$ cat config.mk
export PLATFORM = ihp-sg13g2
export DESIGN_NAME = adc_spi_responder
export DESIGN_NICKNAME = d
export VERILOG_FILES = /design/src/rtl/adc_spi_pkg.sv /design/src/rtl/sync_edge_det.sv /design/src/rtl/adc_spi_responder.sv
export SDC_FILE = /design/constraint.sdc
export NUM_CORES = 1
export LEC_CHECK = 0
export BUFFER_PORTS_ARGS = -buffer_cell sg13g2_buf_2
export CAP_MARGIN = 20
export CORE_ASPECT_RATIO = 0.5
export CORE_MARGIN = 25
export CORE_UTILIZATION = 45
export CTS_CLUSTER_SIZE = 5
export DETAILED_ROUTE_END_ITERATION = 10
export PLACE_DENSITY = 0.73
export SKIP_LAST_GASP = 1
export SYNTH_ARGS = -nofsm -noshare
export SYNTH_HDL_FRONTEND = slang
export SYNTH_HIERARCHICAL = 1
export SYNTH_SLANG_ARGS = --single-unit
$ cat constraint.sdc
create_clock -name iCLK -period 2.2 [get_ports iCLK]
set_input_delay 0.22 -clock iCLK [delete_from_list [all_inputs] [get_ports iCLK]]
set_output_delay 0.22 -clock iCLK [all_outputs]
set_load 0.02 [all_outputs]
$ cat src/rtl/adc_spi_pkg.sv
// Shared definitions for the 8-channel 12-bit serial ADC link,
// used by both the converter-side responder and the ADC controller.
package adc_spi_pkg;

    localparam int DATA_W          = 12;
    localparam int NCH             = 8;
    localparam int FRAME_BITS      = 16;
    localparam int LEAD_ZEROS      = FRAME_BITS - DATA_W;
    localparam int CH_W            = $clog2(NCH);
    localparam int CNT_W           = $clog2(FRAME_BITS + 1);
    localparam int ADDR_RISE_FIRST = 3;
    localparam int ADDR_RISE_LAST  = 5;

    typedef enum logic {
        IDLE   = 1'b0,
        ACTIVE = 1'b1
    } state_t;

    // Serial frame for one channel: leading zeros followed by the sample, MSB first.
    function automatic logic [FRAME_BITS-1:0] frame_word(
        input logic [NCH*DATA_W-1:0] ch_data,
        input logic [CH_W-1:0]       ch
    );
        int idx;
        idx = int'(ch);
        return {{LEAD_ZEROS{1'b0}}, ch_data[idx*DATA_W +: DATA_W]};
    endfunction

endpackage

$ cat src/rtl/sync_edge_det.sv
// Multi-flop synchronizer for an asynchronous pin, with a registered copy
// of the synchronized level that yields single-cycle rise/fall strobes.
module sync_edge_det #(
    parameter int   STAGES    = 2,
    parameter logic RESET_VAL = 1'b0
) (
    input  logic clk,
    input  logic rst_n,
    input  logic async_in,
    output logic level,
    output logic rise,
    output logic fall
);

    logic [STAGES-1:0] chain;
    logic              prev;

    // RESET_VAL lets idle-high pins (chip select) come out of reset without a false edge.
    always_ff @(posedge clk or negedge rst_n) begin
        if (!rst_n) begin
            chain <= {STAGES{RESET_VAL}};
            prev  <= RESET_VAL;
        end else begin
            chain <= {chain[STAGES-2:0], async_in};
            prev  <= chain[STAGES-1];
        end
    end

    assign level = chain[STAGES-1];
    assign rise  = chain[STAGES-1] & ~prev;
    assign fall  = ~chain[STAGES-1] & prev;

endmodule

$ cat src/rtl/adc_spi_responder.sv
// Converter-side model of the serial ADC: decodes the controller's SPI frame,
// captures the next channel address and shifts out 16-bit sample frames.
module adc_spi_responder
    import adc_spi_pkg::*;
#(
    parameter int SYNC_STAGES = 2
) (
    input  logic                  iCLK,
    input  logic                  iRST,
    input  logic                  iSCLK,
    input  logic                  iCS_n,
    input  logic                  iDIN,
    input  logic [NCH*DATA_W-1:0] iCH_DATA,
    output logic                  oDOUT,
    output logic                  oDOUT_EN,
    output logic [CH_W-1:0]       oCH,
    output logic                  oFRAME_DONE,
    output logic                  oABORT
);

    localparam logic [CNT_W-1:0] CNT_FULL   = CNT_W'(FRAME_BITS);
    localparam logic [CNT_W-1:0] CNT_LAST   = CNT_W'(FRAME_BITS - 1);
    localparam logic [CNT_W-1:0] ADDR_FIRST = CNT_W'(ADDR_RISE_FIRST);
    localparam logic [CNT_W-1:0] ADDR_LAST  = CNT_W'(ADDR_RISE_LAST);
    localparam logic [CNT_W-1:0] CNT_ONE    = CNT_W'(1);

    logic sclk_level, sclk_rise, sclk_fall;
    logic cs_level, cs_rise, cs_fall;
    logic din_level, din_rise, din_fall;

    state_t                state, state_n;
    logic [CNT_W-1:0]      rise_cnt, rise_cnt_n;
    logic [CNT_W-1:0]      fall_cnt, fall_cnt_n;
    logic [CNT_W-1:0]      rise_inc;
    logic [FRAME_BITS-1:0] shift, shift_n;
    logic [CH_W-1:0]       next_ch, next_ch_n;
    logic [CH_W-1:0]       ch, ch_n;
    logic                  frame_done, frame_done_n;
    logic                  abort, abort_n;
    logic                  dout, dout_en;

    sync_edge_det #(.STAGES(SYNC_STAGES), .RESET_VAL(1'b0)) u_sync_sclk (
        .clk      (iCLK),
        .rst_n    (iRST),
        .async_in (iSCLK),
        .level    (sclk_level),
        .rise     (sclk_rise),
        .fall     (sclk_fall)
    );

    sync_edge_det #(.STAGES(SYNC_STAGES), .RESET_VAL(1'b1)) u_sync_cs (
        .clk      (iCLK),
        .rst_n    (iRST),
        .async_in (iCS_n),
        .level    (cs_level),
        .rise     (cs_rise),
        .fall     (cs_fall)
    );

    // DIN goes through the same depth as SCLK so it stays aligned with the SCLK rise.
    sync_edge_det #(.STAGES(SYNC_STAGES), .RESET_VAL(1'b0)) u_sync_din (
        .clk      (iCLK),
        .rst_n    (iRST),
        .async_in (iDIN),
        .level    (din_level),
        .rise     (din_rise),
        .fall     (din_fall)
    );

    always_ff @(posedge iCLK or negedge iRST) begin
        if (!iRST) begin
            state      <= IDLE;
            rise_cnt   <= '0;
            fall_cnt   <= '0;
            shift      <= '0;
            next_ch    <= '0;
            ch         <= '0;
            frame_done <= 1'b0;
            abort      <= 1'b0;
        end else begin
            state      <= state_n;
            rise_cnt   <= rise_cnt_n;
            fall_cnt   <= fall_cnt_n;
            shift      <= shift_n;
            next_ch    <= next_ch_n;
            ch         <= ch_n;
            frame_done <= frame_done_n;
            abort      <= abort_n;
        end
    end

    always_comb begin
        state_n      = state;
        rise_cnt_n   = rise_cnt;
        fall_cnt_n   = fall_cnt;
        shift_n      = shift;
        next_ch_n    = next_ch;
        ch_n         = ch;
        frame_done_n = 1'b0;
        abort_n      = 1'b0;
        dout         = 1'b0;
        dout_en      = 1'b0;
        rise_inc     = rise_cnt + CNT_ONE;

        case (state)
            IDLE: begin
                if (cs_fall) begin
                    shift_n    = frame_word(iCH_DATA, ch);
                    rise_cnt_n = '0;
                    fall_cnt_n = '0;
                    state_n    = ACTIVE;
                end
            end

            ACTIVE: begin
                dout_en = 1'b1;
                dout    = shift[FRAME_BITS-1];
                if (cs_rise) begin
                    state_n = IDLE;
                    // next_ch always equals ch at a frame start, so restoring it undoes a partial address.
                    if (rise_cnt != '0 && rise_cnt < CNT_FULL) begin
                        abort_n   = 1'b1;
                        next_ch_n = ch;
                    end
                end else if (sclk_rise && rise_cnt < CNT_FULL) begin
                    rise_cnt_n = rise_inc;
                    if (rise_inc >= ADDR_FIRST && rise_inc <= ADDR_LAST) begin
                        next_ch_n = {next_ch[CH_W-2:0], din_level};
                    end
                    if (rise_inc == CNT_FULL) begin
                        frame_done_n = 1'b1;
                        ch_n         = next_ch;
                    end
                end else if (sclk_fall && fall_cnt < CNT_FULL) begin
                    if (fall_cnt == CNT_LAST) begin
                        shift_n    = frame_word(iCH_DATA, ch);
                        rise_cnt_n = '0;
                        fall_cnt_n = '0;
                    end else begin
                        fall_cnt_n = fall_cnt + CNT_ONE;
                        shift_n    = {shift[FRAME_BITS-2:0], 1'b0};
                    end
                end
            end

            default: state_n = IDLE;
        endcase
    end

    assign oDOUT       = dout;
    assign oDOUT_EN    = dout_en;
    assign oCH         = ch;
    assign oFRAME_DONE = frame_done;
    assign oABORT      = abort;

endmodule
======== After elaboration in Yosys (flattened, before gate mapping) ========
Cells that the tools add are included.
word-level totals
  output and inout port bits .............. 7
  word-level logic and storage cells ...... 84
  bits in registers ....................... 43
  bits of input ports ..................... 101
operators by class
  add/sub/neg operators ................... 2
  multiply operators ...................... 1
  multiplexer cells ....................... 33
  shift operators ......................... 1
  reductions and logical operators ........ 11
  bitwise gates (word level) .............. 10
  magnitude comparators ................... 4
  eq/ne operators ......................... 9
operators with widths
  cell                 number
  $shiftx 96x8->12     1
  $mux 16              5
  $mux 5               9
  $pmux 16 s2          1
  $pmux 5 s2           2
  $reduce_and 4->1     4
  $mux 3               4
  $mux 1               11
  $add 5x1->5 const B  2
  $lt 5x5->1 const B   2
  $ne 2x2->1 const B   3
  $ne 3x1->1 const B   2
  $not 1->1            6
  $eq 5x4->1 const B   1
  $eq 5x5->1 const B   1
  $ge 5x2->1 const B   1
  $le 5x3->1 const B   1
  $mul 3x2->5 const B  1
  $reduce_bool 5->1    1
  $and 1x1->1          4
  $logic_and 1x1->1    4
  $ne 2x1->1 const B   2
  $reduce_bool 2->1    2
  $pmux 1 s2           1

======== Longest topological paths before layout ========
  depth in word-level cells ............... 7
  gate-level depth with buffers ........... 8

======== Cells and area by module ========
Netlist, hierarchy kept.
by module, submodules not included
  module                           cells an instance  area an instance (um2)  instances  seq. area each (um2)
  adc_spi_responder                201                4,483.3                 1          1,714.6
  sync_edge_det at u_sync_din ...  5                  165.1                   2          147.0
  sync_edge_det at u_sync_cs       7                  183.3                   1          147.0

======== Least setup slack after synthesis ========
Ideal clock, no wire load.
  kind .................................... reg2reg
  start ................................... register ch[0], in the netlist oCH[0]
  end ..................................... register shift[1]
  clock period less this slack ............ 1.155 ns
  arrival time ............................ 1.034 ns
  path buffers ............................ 2
  setup slack ............................. 1.045 ns
  library setup time ...................... 0.122 ns
  required time ........................... 2.078 ns
  cell stages (with the launch flop) ...... 7
  cell sequence ........................... dfrbpq_1 > buf_8 > buf_8 > mux4_1 > mux2_1 > mux2_2 > mux2_1
on the way
  longest elaborated chain between the ends .. 7
  elaborated cells on any way between the ends .. 8
  those cells by class .................... mul (1); shift (1); mux (6)
ends and longest elaborated chain
  what                    RTL line                  source
  start, declared         adc_spi_responder.sv:37   logic [CH_W-1:0] ch, ch_n;
  start signal, assigned  adc_spi_responder.sv:86   ch <= ch_n;
  $mul 3x2->5 *           adc_spi_pkg.sv:26         return {{LEAD_ZEROS{1'b0}}, ch_data[idx*DATA_W +: DATA_W]};
  $shiftx 96x8->12 *      adc_spi_pkg.sv:26
  $mux 16                 adc_spi_responder.sv:135  if (fall_cnt == CNT_LAST) begin
  $mux 16                 adc_spi_responder.sv:134  end else if (sclk_fall && fall_cnt < CNT_FULL) begin
  $mux 16                 adc_spi_responder.sv:125  end else if (sclk_rise && rise_cnt < CNT_FULL) begin
  $mux 16                 adc_spi_responder.sv:118  if (cs_rise) begin
  $pmux 16 s2 *           adc_spi_responder.sv:105  case (state)
  end signal, assigned    adc_spi_responder.sv:84   shift <= shift_n;
  end, declared           adc_spi_responder.sv:35   logic [FRAME_BITS-1:0] shift, shift_n;
Mark *: on every way between the ends. The rest lies on a longest branch, timed or not. The select of a mux whose other input is x is not followed.
A chain may end at the register's enable or synchronous reset.

======== Final worst setup path ========
  start ................................... register fall_cnt[0]
  end ..................................... register shift[4]
on the way
  longest elaborated chain between the ends .. 6
  elaborated cells on any way between the ends .. 10
  those cells by class .................... order compare (1); eq/ne (2); mux (5); reduce/logical (2)
ends and longest elaborated chain
  what                    RTL line                  source
  start, declared         adc_spi_responder.sv:33   logic [CNT_W-1:0] fall_cnt, fall_cnt_n;
  start signal, assigned  adc_spi_responder.sv:83   fall_cnt <= fall_cnt_n;
  $eq 5x4->1              adc_spi_responder.sv:135
  $mux 16                 adc_spi_responder.sv:135
  $mux 16                 adc_spi_responder.sv:134
  $mux 16                 adc_spi_responder.sv:125
  $mux 16                 adc_spi_responder.sv:118
  $pmux 16 s2             adc_spi_responder.sv:105
Several ways; a longest one is shown, not always the timed one. The select of a mux whose other input is x is not followed.

==> impl_metrics.toml <==
[outcome]
run_status = "finished, final reports clean"

[global_routing]
antenna_found_initial = 0
first_global_vias = 2378
grt_pass1_wl_um = 16210
grt-ovfl-total = 0
grt_usage = 0.05758
grt_max_degree = 9

[cts]
clk_path_buf_depth = 2
cts_hold_buffers = 0
clk_pin_slew_ns = 0.03
cts_tree = "done"
ctsResizeCount = 0
cts_root_buffer = "buf_8"
clk_latency_ns = 0.17
numCtsBuffers = 9
cts_post_setup_buffers_inserted = 0
cts.htree.levels = 3
cts.sinks = 43

[placed_design]
dpl-instance-area_um2 = 5784
portBuffers = 107
post-place-ws_ns = 0.6360
dp.final_hpwl_um = 8934
dp_cells = 328
place_congestion = 0.5820

[min_path]
hold_class = "in -> reg"

[finish]
nets = 440
antenna_cells = 0
fin_util = 0.5692
stdcell_area_um2 = 6024
syn2layout_area_growth_pct = 22.33
final_layout_size_suffix_gt1_frac = 0.3889
instances_no_fill = 342

[sta]
rsz0062_at_grt = "false"
drv_slew = 0
max_freq_ghz = 0.6433
setup_violations = 0
drv_fanout = 0
relSlewSlack = 0.8399
fin_crit_sh = 0.7066
finalClockSkew_ns = 0.004254
finalHoldViolCount = 0
hold_slack_ns = 0.1378
fin_crit_ns = 1.554
fin_tns_setup_ns = 0
tightest_slew_ns = 0.4015
fin_ws_ns = 0.6456

[worst_setup_path]
reg2regPathDepth = 5
path_buf_inv = 1
slowest_stage = "o21ai_1"
worst-path-stages = 5
cp.required_ns = 2.25
cp-end-kind = "flop"
crit_chain = "nand4_1 -> o21ai_1 -> buf_1 -> mux2_2 -> mux2_1"
rrSetupSlack_ns = 0.65
r2r-start = "fall_cnt[0]$_DFFE_PN0P_"
crit_path_end = "shift[4]$_DFFE_PN0P_"
crit_family = "compound AO/OA/AOI/OAI gates"
slowest_delay_ns = 0.37
start_kind = "flop"
arrival_ns = 1.60
timing.rr.end = "shift[4]$_DFFE_PN0P_"
startpoint = "fall_cnt[0]$_DFFE_PN0P_"
path_class = "reg -> reg"
path_max_fanout = 8

[power]
p_total_mw = 2.302
power.density_nw_per_um2 = 382.2
worst_ir_drop_vdd_uv = 5281
power.leakage_nw = 330.5

[floorplanning]
core_um2 = 10580
io_pins = 108
taps = 0
fp.dieArea_um2 = 24540
die_w_um = 197.9
start_util = 0.4653
rows = 19
dieHeight_um = 124.0

[routing]
drt_iter0_drc = 80
postRouteAntennaNets = 0
vias = 2068
drt-wirelength-per-cell_um = 30.70
routed_wl_um = 10500
dr.pass1.iters = 4
vias_per_cell = 6.047
drc = 0

[synthesis]
synthesis.area_um2 = 4924
syn_inst = 214
ys_warn_count = 6
synth.avg_cell_area_um2 = 23.01
syn_nets = 315

[flow_run]
maxCapViolCount = 0
## per-layer routing
| layer | wire [um] | vias up | track usage |
|---|---|---|---|
| Metal5 | 0 | - | 0 |
| Metal4 | 44 | 0 | 0 |
| Metal3 | 4475 | 18 | 0.09014 |
| Metal2 | 5977 | 934 | 0.1463 |
| Metal1 | - | 1116 | - |
## where the power goes
| group | switching (mW) | internal (mW) |
|---|---|---|
| combinational | 0.145 | 0.245 |
| sequential | 0.0837 | 1.32 |
| clock | 0.197 | 0.307 |
## cell type report
class / count / area [um^2]
multi-input combinational: 142 / 2466
clock buffer: 9 / 212.3
inverter: 13 / 70.76
timing repair buffer: 130 / 1141
fill: 526 / 4560
sequential: 43 / 2107
clock inverter: 5 / 27.22
## cells in the final DEF, fill, tap and decap left out, drive strengths merged
cell,instances
a21o,4
a21oi,5
a22oi,1
and2,3
and4,1
buf,139
dfrbpq,43
inv,18
mux2,44
mux4,24
nand2,5
nand2b,6
nand3,4
nand3b,2
nand4,7
nor2,5
nor2b,6
nor3,8
nor4,2
o21ai,11
or2,1
or3,3
## sequential cells by signal (all words and copies together), names as in the netlist, 2 cells and up
name and count:
next_ch 3, fall_cnt 5, u_sync_sclk/chain 2, rise_cnt 5
oCH 3, u_sync_cs/chain 2, shift 16, u_sync_din/chain 2
## worst min-delay path by stage
stage                                   from                             to  cells past startpoint
4_1_cts                                 iDIN  u_sync_din/chain[0]$_DFF_PN0_                      1
2_1_floorplan   u_sync_cs/chain[0]$_DFF_PN1_   u_sync_cs/chain[1]$_DFF_PN1_                      0
6_report                                iDIN  u_sync_din/chain[0]$_DFF_PN0_                      1
5_1_grt                                 iDIN  u_sync_din/chain[0]$_DFF_PN0_                      1
3_3_place_gp    u_sync_cs/chain[0]$_DFF_PN1_   u_sync_cs/chain[1]$_DFF_PN1_                      0
3_5_place_dp   u_sync_din/chain[0]$_DFF_PN0_  u_sync_din/chain[1]$_DFF_PN0_                      0
No activity file was read; power rests on OpenSTA's default activity.
